Note: the PDK is modified. The flow below ran on IHP SG13G2 with a modified .lib file, in which the cells' delays, pin capacitances and power were randomly rescaled. The results are therefore not those of the original IHP SG13G2. The other PDK files (.lef, .gds, wire RC) are unchanged.

$ cat config.mk
export PLATFORM = ihp-sg13g2
export DESIGN_NAME = fetch_stage
export DESIGN_NICKNAME = d
export VERILOG_FILES = /design/src/rtl/pipe_pkg.sv /design/src/rtl/fetch_pc_reg.sv /design/src/rtl/fetch_stage.sv
export SDC_FILE = /design/constraint.sdc
export NUM_CORES = 1
export LEC_CHECK = 0
export ABC_AREA = 1
export BUFFER_PORTS_ARGS = -buffer_cell sg13g2_buf_2
export CAP_MARGIN = 20
export CORE_MARGIN = 24
export CORE_UTILIZATION = 25
export CTS_BUF_LIST = sg13g2_buf_4
export CTS_CLUSTER_DIAMETER = 150
export CTS_CLUSTER_SIZE = 4
export DETAILED_ROUTE_END_ITERATION = 16
export LIB_FILES = /design/modified/sg13g2_stdcell_typ_1p20V_25C.lib
export PLACE_DENSITY_LB_ADDON = 0.12
export SYNTH_ARGS = -nofsm -noshare
export SYNTH_HDL_FRONTEND = slang
export SYNTH_SLANG_ARGS = --single-unit
$ cat constraint.sdc
create_clock -name clk -period 5.38 [get_ports clk]
set_clock_uncertainty 0.2 [all_clocks]
set_input_delay 1.614 -clock clk [delete_from_list [all_inputs] [get_ports clk]]
set_output_delay 1.614 -clock clk [all_outputs]
set_load 0.005 [all_outputs]
$ cat src/rtl/pipe_pkg.sv
// rtl/pipe_pkg.sv - shared pipeline widths, NOP encoding and fetch FSM states
package pipe_pkg;

  localparam int unsigned PIPE_DATA_W = 16;
  localparam int unsigned PIPE_ADDR_W = 16;
  localparam logic [PIPE_DATA_W-1:0] PIPE_NOP = 16'h0000;

  localparam logic [0:0] FETCH_RUN  = 1'b0;
  localparam logic [0:0] FETCH_HOLD = 1'b1;

endpackage

$ cat src/rtl/fetch_pc_reg.sv
// rtl/fetch_pc_reg.sv - program counter register with reset, load, increment and hold
module fetch_pc_reg
  import pipe_pkg::*;
#(
  parameter int unsigned ADDR_W   = PIPE_ADDR_W,
  parameter logic [ADDR_W-1:0] RESET_PC = '0,
  parameter int unsigned PC_INC   = 1
) (
  input  logic              clk,
  input  logic              rst,
  input  logic              load,
  input  logic [ADDR_W-1:0] load_pc,
  input  logic              inc,
  output logic [ADDR_W-1:0] pc
);

  // Addition truncates to ADDR_W, so the PC wraps naturally.
  always_ff @(posedge clk) begin
    if (rst) begin
      pc <= RESET_PC;
    end else if (load) begin
      pc <= load_pc;
    end else if (inc) begin
      pc <= pc + ADDR_W'(PC_INC);
    end
  end

endmodule

$ cat src/rtl/fetch_stage.sv
// rtl/fetch_stage.sv - instruction fetch stage with stall skid register and redirect squash
module fetch_stage
  import pipe_pkg::*;
#(
  parameter int unsigned DATA_W   = PIPE_DATA_W,
  parameter int unsigned ADDR_W   = PIPE_ADDR_W,
  parameter logic [ADDR_W-1:0] RESET_PC = '0,
  parameter int unsigned PC_INC   = 1,
  parameter logic [DATA_W-1:0] NOP      = PIPE_NOP
) (
  input  logic              clk,
  input  logic              rst,
  input  logic              stall_i,
  input  logic              redirect_i,
  input  logic [ADDR_W-1:0] redirect_pc_i,
  output logic [ADDR_W-1:0] imem_addr_o,
  output logic              imem_rd_o,
  input  logic [DATA_W-1:0] imem_data_i,
  output logic [DATA_W-1:0] instr_o,
  output logic [ADDR_W-1:0] pc_o,
  output logic [ADDR_W-1:0] pc_plus_o,
  output logic              valid_o
);

  logic [0:0]        state_q;
  logic [ADDR_W-1:0] pc_q;
  logic              req_q;
  logic [ADDR_W-1:0] req_pc_q;
  logic [DATA_W-1:0] hold_q;
  logic [ADDR_W-1:0] hold_pc_q;
  logic              hold_v_q;

  logic              issue;
  logic              from_hold;
  logic              sel_valid;
  logic [DATA_W-1:0] sel_instr;
  logic [ADDR_W-1:0] sel_pc;

  fetch_pc_reg #(
    .ADDR_W   (ADDR_W),
    .RESET_PC (RESET_PC),
    .PC_INC   (PC_INC)
  ) u_pc_reg (
    .clk     (clk),
    .rst     (rst),
    .load    (redirect_i),
    .load_pc (redirect_pc_i),
    .inc     (issue),
    .pc      (pc_q)
  );

  assign issue       = !rst && !redirect_i && !stall_i;
  assign imem_rd_o   = issue;
  assign imem_addr_o = pc_q;

  // While holding, the buffer still sees the word captured when the stall began.
  assign from_hold = (state_q == FETCH_HOLD);
  assign sel_valid = from_hold ? hold_v_q  : req_q;
  assign sel_instr = from_hold ? hold_q    : imem_data_i;
  assign sel_pc    = from_hold ? hold_pc_q : req_pc_q;

  assign valid_o   = sel_valid && !rst && !redirect_i;
  assign instr_o   = valid_o ? sel_instr : NOP;
  assign pc_o      = valid_o ? sel_pc : '0;
  assign pc_plus_o = pc_o + ADDR_W'(PC_INC);

  always_ff @(posedge clk) begin
    if (rst) begin
      state_q   <= FETCH_RUN;
      req_q     <= 1'b0;
      req_pc_q  <= '0;
      hold_q    <= NOP;
      hold_pc_q <= '0;
      hold_v_q  <= 1'b0;
    end else if (redirect_i) begin
      state_q  <= FETCH_RUN;
      req_q    <= 1'b0;
      hold_v_q <= 1'b0;
    end else if (stall_i) begin
      req_q <= 1'b0;
      // Capture only on stall entry; later stall cycles see no fresh memory data.
      if (state_q == FETCH_RUN) begin
        hold_q    <= imem_data_i;
        hold_pc_q <= req_pc_q;
        hold_v_q  <= req_q;
        state_q   <= FETCH_HOLD;
      end
    end else begin
      state_q  <= FETCH_RUN;
      req_q    <= 1'b1;
      req_pc_q <= pc_q;
      hold_v_q <= 1'b0;
    end
  end

endmodule

$ cat ihp-sg13g2_excerpts/config.mk
# From ihp-sg13g2/config.mk (excerpt)
# The design's config.mk overrides what is set with ?=.
export DONT_USE_CELLS += \
sg13g2_lgcp_1 \
sg13g2_sighold \
sg13g2_slgcp_1 \
sg13g2_dfrbp_2
export IO_PLACER_V ?= Metal2
export IO_PLACER_H ?= Metal3
export CORE_MARGIN ?= 17.5
export PLACE_DENSITY ?= 0.65
export MIN_ROUTING_LAYER    ?= Metal2
export MAX_ROUTING_LAYER    ?= Metal5
$ cat ihp-sg13g2_excerpts/tech.lef
# From ihp-sg13g2/lef/sg13g2_tech.lef (excerpt)
LAYER Metal2
  TYPE ROUTING ;
  DIRECTION VERTICAL ;
  PITCH 0.48 ;
  WIDTH 0.20 ;
END Metal2
LAYER Metal3
  TYPE ROUTING ;
  DIRECTION HORIZONTAL ;
  PITCH 0.42 ;
  WIDTH 0.20 ;
END Metal3
LAYER Metal4
  TYPE ROUTING ;
  DIRECTION VERTICAL ;
  PITCH 0.48 ;
  WIDTH 0.20 ;
END Metal4
LAYER Metal5
  TYPE ROUTING ;
  DIRECTION HORIZONTAL ;
  PITCH 0.42 ;
  WIDTH 0.20 ;
END Metal5
# From ihp-sg13g2/lef/sg13g2_stdcell.lef (excerpt)
SITE CoreSite
  CLASS CORE ;
  SIZE 0.48 BY 3.78 ;
END CoreSite
$ cat ihp-sg13g2_excerpts/setRC.tcl
# From ihp-sg13g2/setRC.tcl (excerpt)
# kohm/um and pF/um, for estimates until the routed wires are extracted.
set_layer_rc -layer Metal2 -resistance 2.53519E-03 -capacitance 1.69121E-04
set_layer_rc -layer Metal3 -resistance 1.54329E-03 -capacitance 1.82832E-04
set_layer_rc -layer Metal4 -resistance 6.31424E-04 -capacitance 1.66454E-04
set_layer_rc -layer Metal5 -resistance 6.84051E-04 -capacitance 8.57431E-05
set_wire_rc -signal -resistance 2.07259E-03 -capacitance 1.73072E-04
set_wire_rc -clock -resistance 2.48603E-03 -capacitance 1.44812E-04
$ cat ihp-sg13g2_excerpts/modified/cells.lib
/* modified .lib (not the original values) */
/* An excerpt, not the whole library; the values are the modified ones that the flow read. Cells:
   for some kinds of gate, the type with the most total area after synthesis (run 1). It also covers
   part of the worst setup path after synthesis (run 1). Delay tables are given for some arcs of
   that path, cut to the rows and columns near its slews and loads. Where several tables fit an
   arc's edges, the slowest sets its delay; tables that set no delay on this path are left out.
   Further tables are examples, with their first few index points only. Everything else is left out.
   */
/* /design/modified/sg13g2_stdcell_typ_1p20V_25C.lib (modified) */
library (sg13g2_stdcell_typ_1p20V_25C) {
  delay_model : table_lookup;
  capacitive_load_unit (1,pf);
  leakage_power_unit : "1pW";
  time_unit : "1ns";
  voltage_unit : "1V";
  nom_voltage : 1.2;
  power_lut_template (POWER_7x7ds1) {
    variable_1 : input_transition_time;
    variable_2 : total_output_net_capacitance;
  }
  lu_table_template (TIMING_DELAY_7x7ds1) {
    variable_1 : input_net_transition;
    variable_2 : total_output_net_capacitance;
  }
  power_lut_template (passive_POWER_7x1ds1) {
    variable_1 : input_transition_time;
  }
  cell (sg13g2_a21oi_1) {
    area : 9.072;
    cell_leakage_power : 84.713;
    pin (Y) {
      direction : "output";
      function : "!((A1*A2)+B1)";
      timing () {
        related_pin : "A1";
        timing_sense : negative_unate;
        timing_type : combinational;
        cell_rise (TIMING_DELAY_7x7ds1) {
          index_1 ("0.0186, 0.0966, 0.174");
          index_2 ("0.001, 0.0234, 0.039");
          values ( \
            "0.0300225, 0.11437, 0.171991", \
            "0.0464946, 0.135144, 0.193036", \
            "0.0555114, 0.152609, 0.211238" \
          );
        }
      }
      internal_power () {
        related_pin : "B1";
        rise_power (POWER_7x7ds1) {
          index_1 ("0.0186, 0.0966, 0.174");
          index_2 ("0.001, 0.0234");
          values ( \
            "0.00222683, 0.00267113", \
            "0.0021678, 0.00242401", \
            "0.00232072, 0.002348" \
          );
        }
      }
    }
    pin (A1) {
      direction : "input";
      capacitance : 0.00262211;
    }
    pin (A2) {
      direction : "input";
      capacitance : 0.00265306;
    }
    pin (B1) {
      direction : "input";
      capacitance : 0.00250411;
    }
  }
  cell (sg13g2_buf_1) {
    area : 7.2576;
    cell_leakage_power : 68.3965;
    pin (X) {
      direction : "output";
      function : "A";
    }
    pin (A) {
      direction : "input";
      capacitance : 0.00215022;
    }
  }
  cell (sg13g2_buf_8) {
    area : 23.5872;
    pin (X) {
      direction : "output";
      function : "A";
      timing () {
        related_pin : "A";
        timing_sense : positive_unate;
        timing_type : combinational;
        cell_fall (TIMING_DELAY_7x7ds1) {
          index_1 ("0.0186, 0.0966, 0.174");
          index_2 ("0.001, 0.1872, 0.312");
          values ( \
            "0.0743881, 0.151729, 0.193876", \
            "0.118234, 0.197002, 0.23922", \
            "0.147426, 0.228748, 0.270983" \
          );
        }
      }
    }
    pin (A) {
      direction : "input";
      capacitance : 0.00813749;
    }
  }
  cell (sg13g2_dfrbpq_1) {
    area : 48.9888;
    cell_leakage_power : 290.994;
    pin (Q) {
      direction : "output";
      function : "IQ";
      timing () {
        related_pin : "CLK";
        timing_sense : non_unate;
        timing_type : rising_edge;
        cell_rise (TIMING_DELAY_7x7ds1) {
          index_1 ("0.0186, 0.0966, 0.174");
          index_2 ("0.001, 0.0234");
          values ( \
            "0.154749, 0.21934", \
            "0.191944, 0.257105", \
            "0.217356, 0.282398" \
          );
        }
      }
    }
    pin (CLK) {
      direction : "input";
      capacitance : 0.00210496;
      internal_power () {
        rise_power (passive_POWER_7x1ds1) {
          index_1 ("0.0186, 0.0966, 0.174");
          values ( \
            "0.0134771, 0.0130058, 0.013038" \
          );
        }
      }
    }
    pin (D) {
      direction : "input";
      capacitance : 0.00107891;
    }
    pin (RESET_B) {
      direction : "input";
      capacitance : 0.00386586;
    }
    ff (IQ,IQN) {
      clear : "RESET_B'";
      clocked_on : "CLK";
      next_state : "D";
    }
  }
  cell (sg13g2_inv_1) {
    area : 5.4432;
    cell_leakage_power : 42.2121;
    pin (Y) {
      direction : "output";
      function : "!(A)";
      timing () {
        related_pin : "A";
        timing_sense : negative_unate;
        timing_type : combinational;
        cell_rise (TIMING_DELAY_7x7ds1) {
          index_1 ("0.0186, 0.0966");
          index_2 ("0.001, 0.0234");
          values ( \
            "0.0183026, 0.0755582", \
            "0.0354517, 0.113367" \
          );
        }
      }
    }
    pin (A) {
      direction : "input";
      capacitance : 0.00237998;
    }
  }
  cell (sg13g2_nand2_1) {
    area : 7.2576;
    cell_leakage_power : 33.3107;
    pin (Y) {
      direction : "output";
      function : "!(A*B)";
      timing () {
        related_pin : "A";
        timing_sense : negative_unate;
        timing_type : combinational;
        cell_fall (TIMING_DELAY_7x7ds1) {
          index_1 ("0.0966, 0.174");
          index_2 ("0.001, 0.0234");
          values ( \
            "0.0534605, 0.167255", \
            "0.0664304, 0.20321" \
          );
        }
      }
    }
    pin (A) {
      direction : "input";
      capacitance : 0.00288593;
    }
    pin (B) {
      direction : "input";
      capacitance : 0.00297812;
    }
  }
  cell (sg13g2_nand2_2) {
    area : 10.8864;
    pin (Y) {
      direction : "output";
      function : "!(A*B)";
      timing () {
        related_pin : "A";
        timing_sense : negative_unate;
        timing_type : combinational;
        cell_fall (TIMING_DELAY_7x7ds1) {
          index_1 ("0.0186, 0.0966, 0.174");
          index_2 ("0.001, 0.0468");
          values ( \
            "0.0280366, 0.129772", \
            "0.0491508, 0.171584", \
            "0.061064, 0.207901" \
          );
        }
      }
      timing () {
        related_pin : "B";
        timing_sense : negative_unate;
        timing_type : combinational;
        cell_fall (TIMING_DELAY_7x7ds1) {
          index_1 ("0.0186, 0.0966");
          index_2 ("0.001, 0.0468, 0.078");
          values ( \
            "0.0338752, 0.134517, 0.201674", \
            "0.0579291, 0.171855, 0.239735" \
          );
        }
      }
    }
    pin (A) {
      direction : "input";
      capacitance : 0.00559162;
    }
    pin (B) {
      direction : "input";
      capacitance : 0.00571313;
    }
  }
  cell (sg13g2_nor2_1) {
    area : 7.2576;
    cell_leakage_power : 36.4863;
    pin (Y) {
      direction : "output";
      function : "!(A+B)";
      internal_power () {
        related_pin : "B";
        rise_power (POWER_7x7ds1) {
          index_1 ("0.0186, 0.0966, 0.174");
          index_2 ("0.001, 0.0234");
          values ( \
            "0.00307025, 0.00364451", \
            "0.0029556, 0.00329636", \
            "0.00316739, 0.00326596" \
          );
        }
      }
    }
    pin (A) {
      direction : "input";
      capacitance : 0.00255417;
    }
    pin (B) {
      direction : "input";
      capacitance : 0.00245201;
    }
  }
  cell (sg13g2_nor2_2) {
    area : 10.8864;
    pin (Y) {
      direction : "output";
      function : "!(A+B)";
      timing () {
        related_pin : "B";
        timing_sense : negative_unate;
        timing_type : combinational;
        cell_rise (TIMING_DELAY_7x7ds1) {
          index_1 ("0.0186, 0.0966");
          index_2 ("0.001, 0.0234");
          values ( \
            "0.0223638, 0.0715084", \
            "0.0371411, 0.0959342" \
          );
        }
      }
    }
    pin (A) {
      direction : "input";
      capacitance : 0.00487479;
    }
    pin (B) {
      direction : "input";
      capacitance : 0.00470763;
    }
  }
  cell (sg13g2_o21ai_1) {
    area : 9.072;
    cell_leakage_power : 84.8488;
    pin (Y) {
      direction : "output";
      function : "!((A1+A2)*B1)";
      timing () {
        related_pin : "A1";
        timing_sense : negative_unate;
        timing_type : combinational;
        cell_rise (TIMING_DELAY_7x7ds1) {
          index_1 ("0.0186, 0.0966");
          index_2 ("0.001, 0.0234");
          values ( \
            "0.070852, 0.237045", \
            "0.101069, 0.271394" \
          );
        }
      }
    }
    pin (A1) {
      direction : "input";
      capacitance : 0.00306811;
    }
    pin (A2) {
      direction : "input";
      capacitance : 0.00303995;
    }
    pin (B1) {
      direction : "input";
      capacitance : 0.00292076;
    }
  }
  cell (sg13g2_tiehi) {
    area : 7.2576;
    cell_leakage_power : 33.6783;
    pin (L_HI) {
      direction : "output";
      function : "1";
    }
  }
  cell (sg13g2_xnor2_1) {
    area : 14.5152;
    cell_leakage_power : 142.18;
    pin (Y) {
      direction : "output";
      function : "!(A^B)";
      timing () {
        related_pin : "B";
        timing_sense : positive_unate;
        timing_type : combinational;
        when : "A";
        cell_fall (TIMING_DELAY_7x7ds1) {
          index_1 ("0.0186, 0.0966");
          index_2 ("0.001, 0.0234");
          values ( \
            "0.0647459, 0.146871", \
            "0.0935622, 0.177859" \
          );
        }
      }
    }
    pin (A) {
      direction : "input";
      capacitance : 0.00427256;
    }
    pin (B) {
      direction : "input";
      capacitance : 0.00386712;
    }
  }
}
The following results are with the modified .lib, not the original.
-- Use of the excerpt's cells after synthesis (run 1)
- cells by type (cell type ; count ; total area (um^2)):
    dfrbpq_1 ; 67 ; 3282.2
    nor2_1 ; 124 ; 899.9
    a21oi_1 ; 96 ; 870.9
    inv_1 ; 68 ; 370.1
    buf_1 ; 26 ; 188.7
    nand2_1 ; 25 ; 181.4
    xnor2_1 ; 10 ; 145.2
    o21ai_1 ; 11 ; 99.8
    nand2_2 ; 6 ; 65.3
    nor2_2 ; 5 ; 54.4
    buf_8 ; 2 ; 47.2
    tiehi ; 1 ; 7.3
    types not in the excerpt (14) ; 81 ; 847.3
    all cells ; 522 ; 7059.8

-- Worst setup path after synthesis (run 1), arc by arc
No wires, ideal clock.
- kind: input port to output port
- arrival at the input port: 1.6140 ns
- arcs (cell type ; timing arc ; transitions ; input slew (ns) ; load capacitance (pF) ; arc delay (ns)):
    buf_8 ; A -> X ; fall -> fall ; 0.0000 ; 0.0180 ; 0.0710
    nor2_2 ; B -> Y ; fall -> rise ; 0.0256 ; 0.0060 ; 0.0348
    nand2_2 ; B -> Y ; rise -> fall ; 0.0315 ; 0.0210 ; 0.0829
    nor2_2 ; B -> Y ; fall -> rise ; 0.0779 ; 0.0131 ; 0.0641
    nand2_2 ; A -> Y ; rise -> fall ; 0.0575 ; 0.0072 ; 0.0538
    nor2_2 ; B -> Y ; fall -> rise ; 0.0413 ; 0.0122 ; 0.0527
    nand2_2 ; A -> Y ; rise -> fall ; 0.0512 ; 0.0095 ; 0.0574
    nor4_2 ; D -> Y ; fall -> rise ; 0.0498 ; 0.0180 ; 0.1264
    nand2_1 ; A -> Y ; rise -> fall ; 0.1529 ; 0.0045 ; 0.0832
    nor4_2 ; D -> Y ; fall -> rise ; 0.0619 ; 0.0097 ; 0.0928
    nand2_1 ; A -> Y ; rise -> fall ; 0.1054 ; 0.0038 ; 0.0698
    xnor2_1 ; B -> Y ; fall -> fall ; 0.0506 ; 0.0023 ; 0.0815
    inv_1 ; A -> Y ; fall -> rise ; 0.0329 ; 0.0050 ; 0.0324
- data arrival time: 2.5166 ns
- data required time: 3.5660 ns
- setup slack: 1.0494 ns

The following results are with the modified .lib, not the original.
==> flow_metrics.py, run 1 <==
metrics = {
    "outcome": {
        "status": "finished, violations left",
        "failed_checks": "fanout limit",
    },
    "logic_synthesis": {
        "synth-compound-area-share_pct": 14.7,
        "synth_top_area_share_pct": 46.5,
        "synth_area_leaders": "dfrbpq_1 46%, nor2_1 13%, a21oi_1 12%",
        "synth_seq_area_share_pct": 46.5,
        "synthSimpleGateAreaFrac_pct": 27.0,
        "synth_xor_xnor_area_share_pct": 2.67,
        "yosysWarningCount": 1,
        "syn_area_per_cell_um2": 13.5,
        "ys.flop_type": "dfrbpq_1",
        "synth_comb_area_leader": "simple AND/OR/NAND/NOR gates",
        "synth_cell_types": 26,
        "synth_cells": 522,
        "yosys_register_bits": 67,
        "syn-cell-area_mm2": 0.00706,
        "yosys.area.top_type": "dfrbpq_1",
        "synth_common_cells": "124 x nor2_1, 96 x a21oi_1, 68 x inv_1, 67 x dfrbpq_1, 28 x nor3_1",
        "synth.most_common_cell": "nor2_1",
        "synth_mux_area_share_pct": 0,
    },
    "floorplan": {
        "design.die.area_mm2": 0.0467,
        "io_pins": 102,
        "dieWidth_um": 216,
        "die_h_um": 216,
        "start_util_pct": 25.9,
        "core_mm2": 0.0273,
        "tap_cells": 0,
        "rows": 43,
    },
    "critical_path": {
        "reg2regPathDepth": 7,
        "cp_data_required_time_ns": 3.57,
        "start_kind": "primary input",
        "reg2reg_to": "hold_q[1]",
        "worstReg2RegStart": "from_hold",
        "critPathKind": "in -> out",
        "crit_path_end_kind": "output pin",
        "worst-r2r-setup-slack_ns": 3.76,
        "cp_max_fo": 8,
        "critPathArrivalTime_ns": 2.84,
    },
    "clock_network": {
        "cts_root_buffer": "buf_4",
        "cts_hold_buffers": 0,
        "clkSinkCount": 67,
        "clock_path_buffers": 2,
        "cts_buffers": 17,
        "cts_tree": "built",
        "cts_setup_buffers": 0,
        "cts_resized": 0,
        "htreeDepth": 4,
        "clock_latency_ns": 0.35,
        "clkTransAtPathRegs_ns": 0.05,
    },
    "sta": {
        "max_freq_ghz": 0.215,
        "finalCritPeriodShare_pct": 86.5,
        "period_needed_ns": 4.65,
        "drv_fanout": 1,
        "finalHoldViolations": 0,
        "rsz0062_at_grt": "no",
        "max-slew-margin-rel_pct": 86.6,
        "worstMarginPinSlew_ns": 0.336,
        "final-max-slew-violation-count": 0,
        "finalSetupViolCount": 0,
        "worst_slack_ns": 0.728,
        "timing.hold.ws_ns": 0.0624,
        "fin_tns_setup_ns": 0,
    },
    "grt": {
        "use_metal4_pct": 0,
        "metal3_usage_pct": 8.42,
        "antenna_found_initial": 0,
        "use_metal2_pct": 11.1,
        "grtUsageTotal_pct": 4.81,
        "grt.busiest_layer": "Metal2",
        "grt-ovfl-total": 0,
        "grt_pass1_wl_um": 25700,
        "grt_pass1_vias": 3954,
        "grt_max_degree": 17,
    },
    "run": {
        "maxCapViolations": 0,
    },
    "finish": {
        "diodes": 0,
        "nNetsFinal": 756,
        "fillers": 1922,
        "layout-drive-gt1-share_pct": 18.5,
        "finalNonFillerCells": 731,
        "area_growth_pct": 24.9,
        "postLayoutCoreUtil_pct": 32.3,
    },
    "placement": {
        "hpwl_um": 13500,
        "place_worst_setup_slack_ns": 0.684,
        "routabilityCongestion": 0.531,
        "place_inst": 701,
        "io_buffers": 101,
    },
    "pwr": {
        "p_leak_nw": 678,
        "vdd_ir_drop_max_mv": 1.56,
        "p_per_area_mw_per_mm2": 142,
    },
    "hold_path": {
        "hold_depth": 2,
        "hold_path.class": "reg -> reg",
        "min-delay-start": "hold_q[14]",
        "whs_endpoint": "hold_q[14]",
    },
    "detailed_routing": {
        "wl_um": 16500,
        "routed_via_density": 4.96,
        "ant_nets": 0,
        "wl_metal2_um": 8590,
        "first_iter_violations": 157,
        "routedWlPerCell_um": 22.5,
        "dr_wl_metal3_um": 7840,
        "dr_wl_metal4_um": 31,
        "vias": 3627,
        "drc": 0,
        "drt_first_pass_iters": 4,
    },
}
## sequential cells by signal, indices dropped and copies added (netlist names)
register     cells
hold_pc_q       16
hold_q          16
req_pc_q        16
u_pc_reg.pc     16
from_hold        1
hold_v_q         1
req_q            1
## metal layers
metal | part of all wire [%] | up-vias
Metal4 | 0.19 | 0
Metal3 | 48 | 16
Metal1 | - | 2058
Metal5 | 0 | -
Metal2 | 52 | 1553
## per-stage QoR
step                      area [um^2]  total power, mW
final                            8820             1.26
after global routing             8820             1.31
after CTS                        8820             1.27
after detailed placement         8500            0.985
after global placement           8500            0.984
after floorplan                  7540            0.940
## worst max path at each step
stage,endpoint,from,cells past startpoint
2_1_floorplan,pc_plus_o[14],rst,13
3_3_place_gp,pc_plus_o[14],rst,13
3_5_place_dp,pc_plus_o[14],rst,13
4_1_cts,pc_plus_o[14],rst,13
5_1_grt,pc_plus_o[15],rst,14
6_report,pc_plus_o[14],rst,13
## kinds of logic (layout without fill, tap and decap cells)
group,Yosys count,count (layout)
AO/OA/AOI/OAI,112,112
XOR/XNOR,13,13
other,1,67
buffers and inverters,99,242
flip-flops,67,67
AND/OR/NAND/NOR,230,230
## cell type report
cell class	count	area (um^2)	area share, %
repair buffers	143	1220	13.8
tie cells	67	486	5.51
clock buffers	17	247	2.80
flip-flops and latches	67	3280	37.2
clock inverters	13	70.8	0.802
multi-input cells	355	3130	35.5
inverters	69	377	4.28
## report_power, final
part           switching [mW]  total (mW)  internal [mW]
combinational          0.0528       0.103         0.0506
clock                   0.110       0.284          0.173
sequential             0.0103       0.869          0.858
## cells in the final DEF, fill, tap and decap left out, drive strengths merged
master and count:
a21oi 96, tiehi 67, a221oi 3, nor4 12, a21o 1, inv 82
dfrbpq 67, buf 160, nand2b 2, nor2 129, o21ai 11, nor3 28
nor2b 26, nand2 31, nand3 2, xnor2 10, xor2 3, a22oi 1
## worst max-delay path, cell delays in order
cell,delay (ns)
buf_2,0.09
nor2_2,0.04
nand2_2,0.07
buf_1,0.17
nor2_1,0.12
nand2_2,0.10
nor4_2,0.16
nand2_1,0.10
nor4_2,0.11
nand2_1,0.08
xnor2_1,0.09
inv_1,0.03
buf_2,0.08
Note: power is estimated with default switching activity, not from simulation.
==> run 2: changes to the inputs <==
CELL_PAD_IN_SITES_DETAIL_PLACEMENT = 0   (was default)
CELL_PAD_IN_SITES_GLOBAL_PLACEMENT = 1   (was default)
The following results are with the modified .lib, not the original.
==> run 2 against run 1 <==
  * The run still ends with fanout limit unresolved
  * Via count increased by 0.66%
  * Combinational power about the same
  * Global-route usage increased by 0.15 points
  * Sequential share of layout area about the same
  * Maximum frequency decreased by 0.48%
  * Die area unchanged
  * Register-to-register slack got worse by 0.13 ns
  * Power about the same
  * Sequential power about the same
  * Count of clock-buffer cells in the layout unchanged
  * First-iteration DRC count decreased by 31%
  * Critical path type unchanged
==> flow_metrics.py, run 2 (same netlist as run 1, synthesis figures left out) <==
metrics = {
    "grt": {
        "antenna_found_initial": 0,
        "grtUsageTotal_pct": 4.96,
        "grt_pass1_vias": 4064,
        "grt_pass1_wl_um": 26700,
        "grt-ovfl-total": 0,
        "grt_max_degree": 17,
    },
    "critical_path": {
        "critPathKind": "in -> out",
        "cp_data_required_time_ns": 3.57,
        "startpoint": "redirect_i",
        "reg2reg_to": "hold_q[1]",
        "worstReg2RegStart": "from_hold",
        "critPathArrivalTime_ns": 2.86,
        "cp_max_fo": 8,
        "cp_cell_sequence": "buf_2 -> nor2_2 -> nand2_2 -> buf_1 -> buf_1 -> nor2_1 -> nand2b_1 -> nor4_2 -> nand2_1 -> nor3_1 -> nor2_1 -> inv_1 -> buf_2",
        "worstSetupEndpoint": "pc_plus_o[15]",
        "cp_slowest_stage_delay_ns": 0.19,
        "worst-r2r-setup-slack_ns": 3.63,
        "reg2regPathDepth": 8,
        "crit_path_end_kind": "output pin",
        "slowest_stage": "buf_1",
        "start_kind": "primary input",
    },
    "pwr": {
        "vdd_ir_drop_max_mv": 0.935,
        "p_per_area_mw_per_mm2": 142,
        "p_leak_nw": 675,
    },
    "finish": {
        "layout_commonest_cell": "nor2_1",
        "fillers": 1934,
        "postLayoutCoreUtil_pct": 32.3,
        "finalNonFillerCells": 732,
        "nNetsFinal": 757,
        "layout_common_cells": "124 x nor2_1, 101 x buf_2, 96 x a21oi_1, 81 x inv_1",
        "area_growth_pct": 25.0,
        "multi_input_area_mm2": 0.00313,
        "ff_latch_area_mm2": 0.00328,
        "finalInstanceArea_mm2": 0.00883,
        "layout-drive-gt1-share_pct": 18.4,
        "diodes": 0,
    },
    "sta": {
        "max-slew-margin-rel_pct": 89.1,
        "final-max-slew-violation-count": 0,
        "drv_fanout": 1,
        "worstMarginPinSlew_ns": 0.272,
        "timing.hold.ws_ns": 0.0634,
        "rsz0062_at_grt": "no",
        "finalCritPeriodShare_pct": 86.9,
        "finalSetupViolCount": 0,
        "period_needed_ns": 4.68,
        "finalHoldViolations": 0,
        "max_freq_ghz": 0.214,
        "fin_tns_setup_ns": 0,
    },
    "clock_network": {
        "cts_hold_buffers": 0,
        "clkSinkCount": 67,
        "cts_buffers": 17,
        "htreeDepth": 4,
        "clock_latency_ns": 0.34,
        "clkTransAtPathRegs_ns": 0.05,
        "cts_setup_buffers": 0,
        "cts_tree": "built",
        "cts_root_buffer": "buf_4",
        "cts_resized": 0,
        "clock_path_buffers": 2,
    },
    "outcome": {
        "failed_checks": "fanout limit",
        "status": "finished, violations left",
    },
    "detailed_routing": {
        "vias": 3651,
        "routedWlPerCell_um": 22.8,
        "first_iter_violations": 108,
        "wl_um": 16700,
        "drt_first_pass_iters": 4,
        "dr_wl_metal4_um": 40,
        "routed_via_density": 4.99,
        "dr_wl_metal3_um": 8060,
        "wl_metal2_um": 8620,
        "ant_nets": 0,
        "drc": 0,
    },
    "floorplan": {
        "dieWidth_um": 216,
        "die_h_um": 216,
        "io_pins": 102,
        "rows": 43,
        "tap_cells": 0,
        "design.die.area_mm2": 0.0467,
        "core_mm2": 0.0273,
        "start_util_pct": 25.9,
    },
    "run": {
        "maxCapViolations": 0,
    },
    "placement": {
        "routabilityCongestion": 0.511,
        "dpl-instance-area_mm2": 0.00851,
        "io_buffers": 101,
        "place_inst": 702,
        "hpwl_um": 13700,
    },
    "hold_path": {
        "hold_path.class": "reg -> reg",
    },
}
[run 2: area by class of cell]
cell class	instances	share of cell area (%)
flip-flops and latches	67	37.2
multi-input cells	355	35.5
repair buffers	144	13.9
tie cells	67	5.51
inverters	69	4.28
clock buffers	17	2.80
clock inverters	13	0.802
[run 2: worst min-delay path by stage]
stage	cells after the start	end	from	slack, ns
after floorplan	2	hold_pc_q[15]	hold_pc_q[15]	0.04
after global placement	2	hold_pc_q[6]	hold_pc_q[6]	0.05
after detailed placement	2	hold_pc_q[7]	hold_pc_q[7]	0.05
after CTS	2	hold_pc_q[5]	hold_pc_q[5]	0.07
after global routing	2	hold_q[11]	hold_q[11]	0.07
final	2	hold_pc_q[5]	hold_pc_q[5]	0.06
[run 2: critical path, delay by kind of cell]
kind	cells	cell delay (ns)
and+or+nand+nor	8	0.66
buffers and inverters	5	0.58
[run 2: routing by layer]
layer | global-route usage (%) | vias to the layer above | part of all wire [%]
Metal3 | 8.83 | 11 | 48
Metal2 | 11.2 | 1573 | 52
Metal1 | - | 2067 | -
Metal4 | 0 | 0 | 0.24
Metal5 | 0 | - | 0
[run 2: report_power, final]
group	switching [mW]	internal, mW	total [mW]
Clock	0.111	0.174	0.285
Sequential	0.0104	0.858	0.869
Combinational	0.0527	0.0507	0.103
[run 2: metrics by stage]
stage / setup slack (ns) / power [mW]
floorplan: 1.05 / 0.940
detailed placement: 0.677 / 0.986
global placement: 0.734 / 0.985
finish: 0.705 / 1.26
global route: 0.518 / 1.31
CTS: 0.671 / 1.27
==> run 3: changes to the inputs <==
CORE_UTILIZATION = 46   (was 25)
The following results are with the modified .lib, not the original.
==> run 3 against run 2 <==
  * The run still ends with fanout limit unresolved
  * Combinational power about the same
  * Critical path depth is 2 higher
  * First-iteration DRC count is 4.6% higher
  * Via count fell by 1.3%
  * Wire length down 13%
  * Sequential share of layout area is 0.15 points higher
  * Final cell count shrank 0.68%
  * Core utilization increased by 26 points
  * Power fell by 0.72%
  * Non-clock buffer count is 5 lower
  * Critical endpoint unchanged
==> flow_metrics.py, run 3 (same netlist as run 1, synthesis figures left out) <==
metrics = {
    "outcome": {
        "status": "finished, violations left",
        "failed_checks": "fanout limit",
    },
    "floorplan": {
        "dieWidth_um": 172,
        "io_pins": 102,
        "rows": 32,
        "design.die.area_mm2": 0.0295,
        "core_mm2": 0.0150,
        "die_h_um": 172,
        "start_util_pct": 47.1,
        "tap_cells": 0,
    },
    "critical_path": {
        "cp_max_fo": 8,
        "critPathKind": "in -> out",
        "crit_path_end_kind": "output pin",
        "critPathArrivalTime_ns": 2.87,
        "start_kind": "primary input",
        "cp_data_required_time_ns": 3.57,
    },
    "sta": {
        "worst_slack_ns": 0.696,
        "rsz0062_at_grt": "no",
        "fin_tns_setup_ns": 0,
        "period_needed_ns": 4.68,
        "drv_fanout": 1,
        "max_freq_ghz": 0.213,
        "final-max-slew-violation-count": 0,
        "max-slew-margin-rel_pct": 88.2,
        "finalCritPeriodShare_pct": 87.1,
        "worstMarginPinSlew_ns": 0.297,
        "finalHoldViolations": 0,
        "timing.hold.ws_ns": 0.0630,
        "finalSetupViolCount": 0,
    },
    "finish": {
        "layout-drive-gt1-share_pct": 18.6,
        "finalNonFillerCells": 727,
        "diodes": 0,
        "postLayoutCoreUtil_pct": 58.7,
        "layout_commonest_cell": "nor2_1",
        "layout_common_cells": "124 x nor2_1, 101 x buf_2, 96 x a21oi_1, 81 x inv_1",
        "nNetsFinal": 752,
        "area_growth_pct": 24.5,
        "fillers": 890,
    },
    "clock_network": {
        "cts_hold_buffers": 0,
        "cts_setup_buffers": 0,
        "cts_resized": 0,
        "htreeDepth": 4,
        "clkTransAtPathRegs_ns": 0.04,
        "cts_buffers": 17,
        "clock_latency_ns": 0.33,
        "clock_path_buffers": 2,
        "cts_root_buffer": "buf_4",
        "cts_tree": "built",
        "clkSinkCount": 67,
    },
    "placement": {
        "place_inst": 697,
        "place_worst_setup_slack_ns": 0.691,
        "hpwl_um": 11900,
        "io_buffers": 101,
        "routabilityCongestion": 0.504,
    },
    "pwr": {
        "vdd_ir_drop_max_mv": 2.68,
        "p_leak_nw": 240,
        "p_per_area_mw_per_mm2": 142,
    },
    "detailed_routing": {
        "first_iter_violations": 113,
        "drt_first_pass_iters": 4,
        "routedWlPerCell_um": 20.0,
        "vias": 3604,
        "wl_um": 14500,
        "routed_via_density": 4.96,
        "drc": 0,
        "ant_nets": 0,
    },
    "grt": {
        "grt_max_degree": 17,
        "grtUsageTotal_pct": 6.82,
        "grt_pass1_wl_um": 23400,
        "grt_pass1_vias": 4004,
        "antenna_found_initial": 0,
        "grt-ovfl-total": 0,
    },
    "hold_path": {
        "hold_path.class": "reg -> reg",
    },
    "run": {
        "maxCapViolations": 0,
    },
}
==> run 3: cell types whose count changed in the layout (fill, tap and decap cells not counted) <==
| cell | change |
|---|---|
| buf_1 | -5 |
==> run 3: area by class of cell <==
cell class / instances / area, um^2 / share of cell area (%)
clock buffers: 17 / 247 / 2.81
clock inverters: 13 / 70.8 / 0.805
inverters: 69 / 377 / 4.29
multi-input cells: 355 / 3130 / 35.7
flip-flops and latches: 67 / 3280 / 37.3
tie cells: 67 / 486 / 5.53
repair buffers: 139 / 1190 / 13.6
==> run 3: power by group <==
part | internal [mW] | total [mW] | switching, mW
Sequential | 0.859 | 0.868 | 0.00985
Combinational | 0.0500 | 0.101 | 0.0513
Clock | 0.173 | 0.279 | 0.105
Total | 1.08 | 1.25 | 0.166
==> run 3: metrics by stage <==
stage,area (um^2),power [mW]
4_1_cts,8790,1.26
3_5_place_dp,8470,0.981
6_report,8790,1.25
2_1_floorplan,7540,0.940
5_1_grt,8790,1.30
3_3_place_gp,8470,0.979
==> run 3: final timing paths <==
path	slack, ns	depth (start not counted)	to	startpoint
worst max-delay path	0.70	15	pc_plus_o[15]	rst
worst min-delay path	0.06	2	hold_pc_q[6]	hold_pc_q[6]
worst max register to register	3.80	12	u_pc_reg.pc[15]	u_pc_reg.pc[1]
worst min register to register	0.06	2	hold_pc_q[6]	hold_pc_q[6]
==> run 3: critical path, cell delays in order <==
cell	delay, ns
buf_2	0.12
nor2_2	0.05
nand2_2	0.13
nor2_2	0.08
nand2_2	0.07
nor2_2	0.07
nand2_2	0.07
nor4_2	0.15
nand2_1	0.09
nor4_2	0.12
nand2_1	0.09
nor3_1	0.08
nor2_1	0.03
inv_1	0.03
buf_2	0.08
==> run 3: metal layers <==
metal	share of wire [%]	global-route usage [%]	routed length [um]	vias to the layer above
Metal1	-	-	-	2049
Metal2	52	15.7	7500	1533
Metal3	48	12.0	6940	22
Metal4	0.48	0	69	0
Metal5	0	0	0	-
